--- src/rtl/instr_encoder.sv ---
// Packs RV32I field bundles into 32-bit instruction words, stamps each with its byte
// address and queues them in a two-entry FIFO for the instruction-memory writer.
module instr_encoder #(
   parameter logic [31:0] BASE_ADDR = 32'h0000_0000,
   parameter int          DEPTH     = 2
) (
   input  logic        clk,
   input  logic        rst,
   input  logic        in_valid,
   output logic        in_ready,
   input  logic [2:0]  in_fmt,
   input  logic [2:0]  in_funct3,
   input  logic        in_funct7b5,
   input  logic [4:0]  in_rd,
   input  logic [4:0]  in_rs1,
   input  logic [4:0]  in_rs2,
   input  logic [31:0] in_imm,
   output logic        out_valid,
   input  logic        out_ready,
   output logic [31:0] out_instr,
   output logic [31:0] out_addr,
   output logic        err_fmt,
   output logic        err_imm,
   input  logic        clr_err,
   input  logic        addr_rst
);

   localparam logic [1:0] FULL = 2'(DEPTH);

   localparam logic [6:0] OP_R      = 7'b0110011;
   localparam logic [6:0] OP_I      = 7'b0010011;
   localparam logic [6:0] OP_LOAD   = 7'b0000011;
   localparam logic [6:0] OP_STORE  = 7'b0100011;
   localparam logic [6:0] OP_BRANCH = 7'b1100011;
   localparam logic [6:0] OP_JAL    = 7'b1101111;

   typedef struct packed {
      logic [31:0] instr;
      logic [31:0] addr;
   } entry_t;

   entry_t             slot0_q, slot0_d, slot1_q, slot1_d, new_entry;
   logic [1:0]         count_q, count_d;
   logic [31:0]        addr_q, addr_d, addr_cur;
   logic               run_q;
   logic               err_fmt_q, err_fmt_d, err_imm_q, err_imm_d;
   logic [31:0]        enc;
   logic               legal, imm_bad;
   logic               fits_i, fits_b, fits_j;
   logic signed [31:0] imm_s;
   logic               accept, push, pop;

   assign imm_s  = in_imm;
   assign fits_i = (imm_s >= -32'sd2048) && (imm_s <= 32'sd2047);
   assign fits_b = (imm_s >= -32'sd4096) && (imm_s <= 32'sd4094) && !in_imm[0];
   assign fits_j = (imm_s >= -32'sd1048576) && (imm_s <= 32'sd1048574) && !in_imm[0];

   // NOTE: every output of a combinational block gets a default first, so no path leaves it unassigned and infers a latch.
   always_comb begin
      enc     = 32'h0;
      legal   = 1'b1;
      imm_bad = 1'b0;
      case (in_fmt)
         3'd0: enc = {1'b0, in_funct7b5, 5'b0, in_rs2, in_rs1, in_funct3, in_rd, OP_R};
         3'd1: begin
            enc     = {in_imm[11:0], in_rs1, in_funct3, in_rd, OP_I};
            imm_bad = !fits_i;
         end
         3'd2: begin
            enc     = {in_imm[11:0], in_rs1, in_funct3, in_rd, OP_LOAD};
            imm_bad = !fits_i;
         end
         3'd3: begin
            enc     = {in_imm[11:5], in_rs2, in_rs1, in_funct3, in_imm[4:0], OP_STORE};
            imm_bad = !fits_i;
         end
         3'd4: begin
            enc     = {in_imm[12], in_imm[10:5], in_rs2, in_rs1, in_funct3,
                       in_imm[4:1], in_imm[11], OP_BRANCH};
            imm_bad = !fits_b;
         end
         3'd5: begin
            enc     = {in_imm[20], in_imm[10:1], in_imm[11], in_imm[19:12], in_rd, OP_JAL};
            imm_bad = !fits_j;
         end
         default: legal = 1'b0;
      endcase
   end

   // run_q keeps in_ready low through reset and the release edge itself.
   assign in_ready  = run_q && (count_q != FULL);
   assign out_valid = (count_q != 2'd0);
   assign out_instr = slot0_q.instr;
   assign out_addr  = slot0_q.addr;

   assign accept    = in_valid && in_ready;
   assign push      = accept && legal;
   assign pop       = out_valid && out_ready;
   assign addr_cur  = addr_rst ? BASE_ADDR : addr_q;
   assign new_entry = {enc, addr_cur};
   assign addr_d    = push ? addr_cur + 32'd4 : addr_cur;
   assign err_fmt_d = !clr_err && (err_fmt_q || (accept && !legal));
   assign err_imm_d = !clr_err && (err_imm_q || (push && imm_bad));

   always_comb begin
      slot0_d = slot0_q;
      slot1_d = slot1_q;
      count_d = count_q;
      if (pop) begin
         slot0_d = slot1_q;
         count_d = count_d - 2'd1;
      end
      if (push) begin
         if (count_d == 2'd0) slot0_d = new_entry;
         else                 slot1_d = new_entry;
         count_d = count_d + 2'd1;
      end
   end

   // NOTE: sequential state uses non-blocking assignments so every flop samples pre-edge values.
   always_ff @(posedge clk or negedge rst) begin
      if (!rst) begin
         // NOTE: the two FIFO slots are reset too, since out_instr/out_addr must read 0 during reset.
         slot0_q   <= '0;
         slot1_q   <= '0;
         count_q   <= 2'd0;
         addr_q    <= BASE_ADDR;
         run_q     <= 1'b0;
         err_fmt_q <= 1'b0;
         err_imm_q <= 1'b0;
      end else begin
         slot0_q   <= slot0_d;
         slot1_q   <= slot1_d;
         count_q   <= count_d;
         addr_q    <= addr_d;
         run_q     <= 1'b1;
         err_fmt_q <= err_fmt_d;
         err_imm_q <= err_imm_d;
      end
   end

   assign err_fmt = err_fmt_q;
   assign err_imm = err_imm_q;

endmodule

--- config.mk ---
export PLATFORM = asap7
export DESIGN_NAME = instr_encoder
export DESIGN_NICKNAME = d
export VERILOG_FILES = /design/src/rtl/instr_encoder.sv
export SDC_FILE = /design/constraint.sdc
export NUM_CORES = 1
export LEC_CHECK = 0
export BUFFER_PORTS_ARGS = -buffer_cell BUFx2_ASAP7_75t_R
export CAP_MARGIN = 5
export CORE_MARGIN = 2
export CORE_UTILIZATION = 53
export CORNER = BC
export CTS_CLUSTER_DIAMETER = 30
export DETAILED_ROUTE_END_ITERATION = 10
export PLACE_DENSITY_LB_ADDON = 0.2
export SLEW_MARGIN = 5
export SYNTH_ARGS = -nofsm -noshare
export SYNTH_HDL_FRONTEND = slang
export SYNTH_SLANG_ARGS = --single-unit
--- constraint.sdc ---
# times in ps, capacitances in fF
create_clock -name clk -period 214 [get_ports clk]
set_input_delay 42.8 -clock clk [delete_from_list [all_inputs] [get_ports clk]]
set_output_delay 42.8 -clock clk [all_outputs]
set_load 0.5 [all_outputs]
==> results of run 1 <==
-- placed cells by master, fill, tap and decap left out, types with 2 or more instances in the layout --
cell / instances
AO221x1: 3
OAI21x1: 24
NAND2x2: 3
NAND2x1: 5
BUFx8: 2
OR2x2: 31
BUFx4: 2
INVx3: 4
AND3x1: 28
NOR2x2: 2
BUFx12f: 2
XNOR2x1: 4
BUFx2: 134
DFFASRHQNx1: 162
INVx5: 2
INVx4: 2
BUFx10: 16
OR4x1: 18
INVx1: 127
AO21x1: 158
OR3x1: 42
XOR2x2: 6
AND4x1: 5
OA211x2: 48
XNOR2x2: 19
BUFx3: 75
OA21x2: 24
AND2x2: 47
AO22x1: 19
AOI21x1: 3
OR5x1: 11
BUFx6f: 24
BUFx12: 2
NOR2x1: 32
AO32x1: 10
TIEHIx1: 163
AND2x4: 2
-- per-layer routing --
metal  GRT usage (%)  share of wire (%)  vias to the layer above
M3             19.81                 51                      858
M7                 0                  0                        -
M6                 0                  0                        0
M5             2.506                3.5                        2
M2             21.71                 33                     5518
M1                 -                  -                     3610
M4             2.440                 12                      112
-- final timing paths --
path                                         start                      end  slack, ps  cells after the start
min in group asynchronous                      rst   out_addr[30]$_DFF_PN0_          9                      3
setup / recovery              count_q[0]$_DFF_PN0_     addr_q[28]$_DFF_PN0_         -9                      7
hold / removal                           in_imm[5]  out_instr[25]$_DFF_PN0_          3                      3
setup reg to reg              count_q[0]$_DFF_PN0_     addr_q[28]$_DFF_PN0_         -9                      7
max in group asynchronous                      rst  slot1_q[44]$_DFFE_PN0P_        168                      3
hold reg to reg            slot1_q[13]$_DFFE_PN0P_  slot1_q[13]$_DFFE_PN0P_         37                      1
-- sequential cells by signal, indices dropped and copies added (netlist names) --
name       count
slot1_q       62
addr_q        32
out_addr      32
err_imm        1
run_q          1
out_instr     31
err_fmt        1
count_q        2
-- timing repair --
item / CTS / global route
cloned: 2 / 5
setup buffers: 6 / 9
pin swaps: 4 / 6
hold endpoints to repair: 17 / 2
hold buffers: 6 / 1
endpoints found under the setup margin: 19 / 103
resized for setup: 12 / 32
-- worst max-delay path, stage by stage (launching register included) --
cell and delay, ps:
DFFASRHQNx1 42, BUFx3 16, AO211x2 20, OR5x1 30, BUFx6f 19, OR5x1 34, OR3x1 23, XNOR2x2 21
-- final cells by class --
cell class | instances | area (µm²)
Tie cell | 163 | 7.130
Tap cell | 112 | 3.266
Multi-Input combinational cell | 550 | 55.59
Inverter | 128 | 5.628
Sequential cell | 162 | 61.41
Timing Repair Buffer | 236 | 20.86
Fill cell | 1189 | 73.88
Clock inverter | 7 | 0.5978
Clock buffer | 23 | 4.330
-- power by group through the flow --
| stage | combinational (mW) | clock (mW) | sequential (mW) |
|---|---|---|---|
| after floorplan | 1.10 | 0 | 1.58 |
| after global placement | 1.49 | 0 | 1.59 |
| after detailed placement | 1.50 | 0 | 1.59 |
| after CTS | 1.54 | 1.02 | 1.57 |
| after global routing | 1.66 | 1.06 | 1.58 |
| final | 1.59 | 1.02 | 1.57 |
-- kinds of logic (layout without fill, tap and decap cells) --
logic type / Yosys count / count (layout) / share of synthesized area (%)
other: 1 / 163 / 0.03444
AND/OR/NAND/NOR: 229 / 229 / 16.37
AO/OA/AOI/OAI: 292 / 292 / 23.36
flip-flops: 162 / 162 / 48.35
XOR/XNOR: 29 / 29 / 3.708
buffers and inverters: 192 / 394 / 8.174
==> flow_summary.yaml, run 1 <==
placed_design:
  place_inst: 1322
  post_dp_cell_area_um2: 149.9
  finalWeightedCongestion: 0.5789
  hpwlAfterDp_mm: 2.195
  port_buffers: 127
  detailedPlace.worstSlack_ps: -22.91
timing:
  hold_viol: 0
  tightest_slew_ps: 107.6
  skew_ps: 4.263
  report.final.slew_viol_count: 0
  fin_crit_ps: 223.5
  relSlewSlack_pct: 66.36
  fmax_mhz: 4475
  period_share_pct: 104.4
  hold_slack_ps: 3.215
  setup_viol: 18
  fin_ws_ps: -9.481
  fin_setup_tns_ps: -60.15
  rsz0062_at_grt: "yes"
floorplanning:
  initial_core_util_pct: 54.58
  coreArea_um2: 232.7
  die_width_um: 19.48
  die_h_um: 19.48
  rows: 56
  dieArea_um2: 379.5
  pin_count: 128
final_layout:
  fin_cells: 1381
  syn2layout_area_growth_pct: 25.05
  diodes: 0
  final_cell_area_um2: 158.8
  layout-drive-gt1-share_pct: 35.54
  nets: 1318
  fin_util_pct: 68.25
status:
  violations: "setup timing"
  outcome: "complete, but fails checks"
synthesis:
  synth_top_area_share_pct: 48.35
  synthCells: 905
  yosys-top-cells-count: "162 x DFFASRHQNx1, 158 x AO21x1, 127 x INVx1"
  synth_area_leaders: "DFFASRHQNx1 48%, AO21x1 11%, OA211x2 4.4%, INVx1 4.4%, BUFx2 3.4%"
  netlist_area_um2: 127.0
  synth_cell_types: 32
  syn_area_per_cell_um2: 0.1403
  yosysMostFrequentCell: "DFFASRHQNx1"
  yosysTopAreaCell: "DFFASRHQNx1"
  ys_seq_area_share_pct: 48.35
  ys_warn_count: 1
  ys_ff_latch: 162
  synthArstFlopShare_pct: 100.0
  synth_ff_type: "DFFASRHQNx1"
clock_network:
  cts_sinks: 162
  clk_path_buf_depth: 2
  htree_num_levels: 4
  root_buffer: "BUFx4"
  clk_pin_slew_ps: 13
  clk_latency_ps: 63
  cts_buffers: 17
  cts_tree: "built"
pwr:
  power_frac_seq_pct: 37.6
  clock_power_share_pct: 24.4
  p_sw_share_pct: 30.03
  p_comb_share_pct: 38.0
  power_density_mw_per_mm2: 26280
  power.internal_mw: 2.920
  fin_total_pwr_mw: 4.174
  leakagePower_nw: 81.60
  ir_drop_uv: 11410
  power.switching_mw: 1.253
route:
  wl_m4_um: 388
  vias: 10100
  drtPass1Iterations: 4
  wirelength_mm: 3.137
  drtAntennaViolNets: 0
  drt-m2-wl_mm: 1.039
  via_per_inst: 7.314
  wl_m3_mm: 1.600
  routedWlPerCell_um: 2.272
  drt_first_iter_violations: 320
  drc: 0
critical_path:
  crit_type: "flop to flop"
  worstPathMaxFanout: 17
  endpoint_kind: "flop"
  cp-start-kind: "flop"
  arrival_ps: 271
  critPathRequiredTime_ps: 262
global_routing:
  grt_pass1_wl_mm: 4.755
  grt.overflow.total: 0
  grt_max_degree: 68
  gr-usage-all-layers_pct: 9.538
  grt_pass1_vias: 8851
run:
  drv_cap: 0
worst_hold_path:
  worstHoldPathType: "primary input to flop"
(Power assumes the default switching activity.)
==> run 2, diff against run 1 <==
--- a/config.mk
+++ b/config.mk
@@ -8,7 +8,7 @@
 export BUFFER_PORTS_ARGS = -buffer_cell BUFx2_ASAP7_75t_R
 export CAP_MARGIN = 5
 export CORE_MARGIN = 2
-export CORE_UTILIZATION = 53
+export CORE_UTILIZATION = 60
 export CORNER = BC
 export CTS_CLUSTER_DIAMETER = 30
 export DETAILED_ROUTE_END_ITERATION = 10
==> constraint.sdc (replaced) <==
# times in ps, capacitances in fF
create_clock -name clk -period 260 [get_ports clk]
set_input_delay 52 -clock clk [delete_from_list [all_inputs] [get_ports clk]]
set_output_delay 52 -clock clk [all_outputs]
set_load 0.5 [all_outputs]
==> flow_summary.yaml, run 2 (same netlist as run 1, synthesis figures left out) <==
route:
  vias: 9567
  drt-m2-wl_um: 940
  routedWlPerCell_um: 2.191
  wirelength_mm: 2.875
  drc: 0
  drt_first_iter_violations: 284
  wl_m3_mm: 1.436
  wl_m4_um: 337
  via_per_inst: 7.292
  drtAntennaViolNets: 0
  drtPass1Iterations: 4
floorplanning:
  dieArea_um2: 344.1
  rows: 53
  coreArea_um2: 207.1
  die_width_um: 18.55
  pin_count: 128
  initial_core_util_pct: 61.33
  die_h_um: 18.55
global_routing:
  grt.overflow.total: 0
  grt_max_degree: 45
  gr-usage-all-layers_pct: 10.11
  grt_pass1_wl_mm: 4.554
  grt_pass1_vias: 8830
run:
  drv_cap: 0
timing:
  rsz0062_at_grt: "no"
  fmax_mhz: 3965
  period_share_pct: 97.00
  relSlewSlack_pct: 64.72
  hold_viol: 0
  fin_setup_tns_ps: 0
  fin_crit_ps: 252.2
  setup_viol: 0
  report.final.slew_viol_count: 0
  hold_slack_ps: 8.327
  fin_ws_ps: 7.791
  tightest_slew_ps: 112.9
  skew_ps: 3.789
final_layout:
  mostFrequentLayoutCells: "163 x TIEHIx1, 162 x DFFASRHQNx1, 158 x AO21x1"
  regMostFlops: "slot1_q"
  layout_commonest_cell: "TIEHIx1"
  syn2layout_area_growth_pct: 19.46
  largest_register_ffs: 62
  nets: 1253
  layout-drive-gt1-share_pct: 31.92
  fin_util_pct: 73.26
  diodes: 0
critical_path:
  crit_path_top_delay_cell: "DFFASRHQNx1"
  worstPathMaxFanout: 32
  r2r-end: "addr_q[27]$_DFF_PN0_"
  rr_worst_depth: 5
  arrival_ps: 200
  critPathRequiredTime_ps: 208
  endpoint_kind: "primary output"
  cp-start-kind: "flop"
  crit_type: "flop to primary output"
  path_cells: "BUFx3 -> NAND2x2 -> BUFx10 -> BUFx2"
  r2r_setup_slack_ps: 22
  critical-path-max-stage-delay_ps: 48
  r2r_start: "addr_q[8]$_DFF_PN0_"
worst_hold_path:
  hold_path.startpoint: "clr_err"
  worstHoldPathType: "primary input to flop"
  min_path_cells: 3
  min_to: "err_imm$_DFF_PN0_"
clock_network:
  clk_path_buf_depth: 2
  htree_num_levels: 4
  cts_tree: "built"
  clk_pin_slew_ps: 12
  cts_buffers: 17
  root_buffer: "BUFx4"
  cts_sinks: 162
  clk_latency_ps: 64
placed_design:
  port_buffers: 127
  hpwlAfterDp_mm: 2.062
  detailedPlace.worstSlack_ps: 10.56
  finalWeightedCongestion: 0.5773
pwr:
  ir_drop_uv: 7271
  power_density_mw_per_mm2: 22240
  leakagePower_nw: 71.39
status:
  outcome: "finished, final reports clean"
## run 2: worst max-delay path by stage
stage                              start                    to  slack [ps]  cells past startpoint
detailed placement              addr_rst  addr_q[28]$_DFF_PN0_          11                      7
finish              count_q[1]$_DFF_PN0_             out_valid           8                      4
floorplan           count_q[1]$_DFF_PN0_  addr_q[18]$_DFF_PN0_          13                      8
CTS                 count_q[1]$_DFF_PN0_             out_valid          17                      4
global placement                addr_rst  addr_q[28]$_DFF_PN0_          13                      7
global route        count_q[1]$_DFF_PN0_             out_valid           5                      4
## run 2: metal layers
metal	GRT usage [%]	part of all wire, %	vias up
M6	0	0	0
M5	3.618	5.6	0
M2	22.17	33	5201
M4	2.451	12	115
M7	0	0	-
M3	21.09	50	771
M1	-	-	3480
## run 2: worst max-delay path, delay by kind of cell (launching register included)
| kind | cells | cell delay, ps |
|---|---|---|
| buffers and inverters | 3 | 63 |
| DFF | 1 | 48 |
| and+or+nand+nor | 1 | 12 |
## run 2: cell type report
type	instances	area (µm²)
Sequential cell	162	61.41
Fill cell	1085	55.37
Multi-Input combinational cell	550	55.35
Timing Repair Buffer	171	13.79
Tie cell	163	7.130
Inverter	128	5.628
Clock buffer	22	4.257
Tap cell	106	3.091
Clock inverter	10	1.064
## run 2: power breakdown
part | internal, mW | switching [mW] | total (mW)
logic | 0.695 | 0.534 | 1.23
clock network | 0.477 | 0.377 | 0.853
registers | 1.18 | 0.109 | 1.29
total | 2.35 | 1.02 | 3.37
## run 2: what timing repair did
item / in CTS / in global routing
gates resized for setup: 1 / 0
setup buffers: 1 / 0
hold endpoints to repair: 2 / 4
hold buffers: 1 / 1
setup endpoints to repair: 1 / 0
## run 2: stage by stage
step	cells	cell area, µm²	power (mW)
finish	1312	151.7	3.374
global route	1312	151.7	3.485
CTS	1311	151.6	3.380
detailed placement	1277	146.1	2.532
global placement	1277	146.1	2.518
floorplan	1067	134.1	2.204
==> run 3, diff against run 2 <==
--- a/config.mk
+++ b/config.mk
@@ -5,7 +5,7 @@
 export SDC_FILE = /design/constraint.sdc
 export NUM_CORES = 1
 export LEC_CHECK = 0
-export BUFFER_PORTS_ARGS = -buffer_cell BUFx2_ASAP7_75t_R
+export BUFFER_PORTS_ARGS = -buffer_cell BUFx4_ASAP7_75t_R
 export CAP_MARGIN = 5
 export CORE_MARGIN = 2
 export CORE_UTILIZATION = 60
==> flow_summary.yaml, run 3 (same netlist as run 1, synthesis figures left out) <==
status:
  outcome: "finished, final reports clean"
timing:
  relSlewSlack_pct: 54.88
  skew_ps: 4.362
  hold_viol: 0
  tightest_slew_ps: 144.4
  hold_slack_ps: 6.857
  setup_viol: 0
  fin_setup_tns_ps: 0
  rsz0062_at_grt: "no"
  fmax_mhz: 3972
  report.final.slew_viol_count: 0
  period_share_pct: 96.84
  fin_crit_ps: 251.8
critical_path:
  endpoint_kind: "primary output"
  cp-start-kind: "flop"
  worstPathMaxFanout: 24
  critPathRequiredTime_ps: 208
  crit_type: "flop to primary output"
  arrival_ps: 200
final_layout:
  layout-drive-gt1-share_pct: 32.09
  mostFrequentLayoutCells: "163 x TIEHIx1, 162 x DFFASRHQNx1, 158 x AO21x1"
  fill_cells: 1063
  regMostFlops: "slot1_q"
  syn2layout_area_growth_pct: 23.09
  largest_register_ffs: 62
  layout_commonest_cell: "TIEHIx1"
  diodes: 0
  nets: 1256
placed_design:
  hpwlAfterDp_mm: 2.063
  port_buffers: 127
  finalWeightedCongestion: 0.5858
floorplanning:
  die_h_um: 18.55
  rows: 53
  coreArea_um2: 207.1
  die_width_um: 18.55
  pin_count: 128
  dieArea_um2: 344.1
  initial_core_util_pct: 61.33
route:
  vias: 9649
  drtPass1Iterations: 5
  wirelength_mm: 2.904
  routedWlPerCell_um: 2.208
  drtAntennaViolNets: 0
  drc: 0
  drt_first_iter_violations: 283
  via_per_inst: 7.338
global_routing:
  grt_max_degree: 63
  gr-usage-all-layers_pct: 10.08
  grt.overflow.total: 0
  grt_pass1_vias: 8642
  grt_pass1_wl_mm: 4.548
clock_network:
  htree_num_levels: 4
  cts_buffers: 17
  clk_latency_ps: 62
  clk_pin_slew_ps: 14
  cts_tree: "built"
  root_buffer: "BUFx4"
  cts_sinks: 162
  clk_path_buf_depth: 2
pwr:
  power_density_mw_per_mm2: 22490
  ir_drop_uv: 8119
  leakagePower_nw: 76.51
worst_hold_path:
  worstHoldPathType: "primary input to async pin"
run:
  drv_cap: 0
## run 3: final cells by class
type	count	area [µm²]	share of cell area, %
inverter	128	5.628	3.600
clock buffer	24	4.505	2.882
sequential	162	61.41	39.28
clock inverter	8	1.181	0.7555
timing repair buffer	174	18.04	11.54
tie	163	7.130	4.561
multi-input combinational	550	55.35	35.40
tap	106	3.091	1.977
## run 3: timing repair
item,in CTS,in global routing
setup buffers,0,2
hold buffers,1,1
resized for setup,1,2
setup endpoints to repair,1,1
hold endpoints to repair,1,5
## run 3: path summary, 6_finish.rpt
check                      cells after the start  slack, ps                  from                      end
setup / recovery                               4          8  count_q[1]$_DFF_PN0_                out_valid
min in group clk                               3         11               clr_err        err_imm$_DFF_PN0_
setup reg to reg                               6         24  addr_q[16]$_DFF_PN0_     addr_q[28]$_DFF_PN0_
max in group asynchronous                      3        154                   rst     addr_q[25]$_DFF_PN0_
hold / removal                                 2          7                   rst  out_instr[19]$_DFF_PN0_
hold reg to reg                                1         37   addr_q[0]$_DFF_PN0_      addr_q[0]$_DFF_PN0_
## run 3: per-stage QoR
stage,power (mW),setup WS [ps],cell area [µm²],utilization (%),std cells
2_1_floorplan,2.204,12.80,134.1,-,1067
3_3_place_gp,2.635,9.725,150.1,72.50,1279
3_5_place_dp,2.650,6.500,150.1,72.50,1279
4_1_cts,3.516,2.183,155.9,75.30,1312
5_1_grt,3.625,2.029,156.3,75.49,1315
6_report,3.516,8.224,156.3,75.49,1315
## run 3: critical path: stages, from the launching register on
cell         delay (ps)
DFFASRHQNx1          48
BUFx3                22
NAND2x2              16
BUFx12f              18
BUFx4                24
## run 3: metal layers
| layer | part of all wire (%) | wire length (µm) | vias up | GRT usage [%] |
|---|---|---|---|---|
| M7 | 0 | 0 | - | 0 |
| M6 | 0 | 0 | 2 | 0 |
| M5 | 4.9 | 142 | 2 | 3.163 |
| M4 | 11 | 332 | 117 | 2.247 |
| M3 | 50 | 1462 | 811 | 20.89 |
| M2 | 33 | 966 | 5229 | 22.86 |
| M1 | - | - | 3488 | - |
## run 3: power by group
part | switching (mW) | leakage (nW) | internal (mW)
clock network | 0.379 | 4.80 | 0.497
registers | 0.110 | 17.9 | 1.18
logic | 0.534 | 53.8 | 0.813
total | 1.02 | 76.5 | 2.49
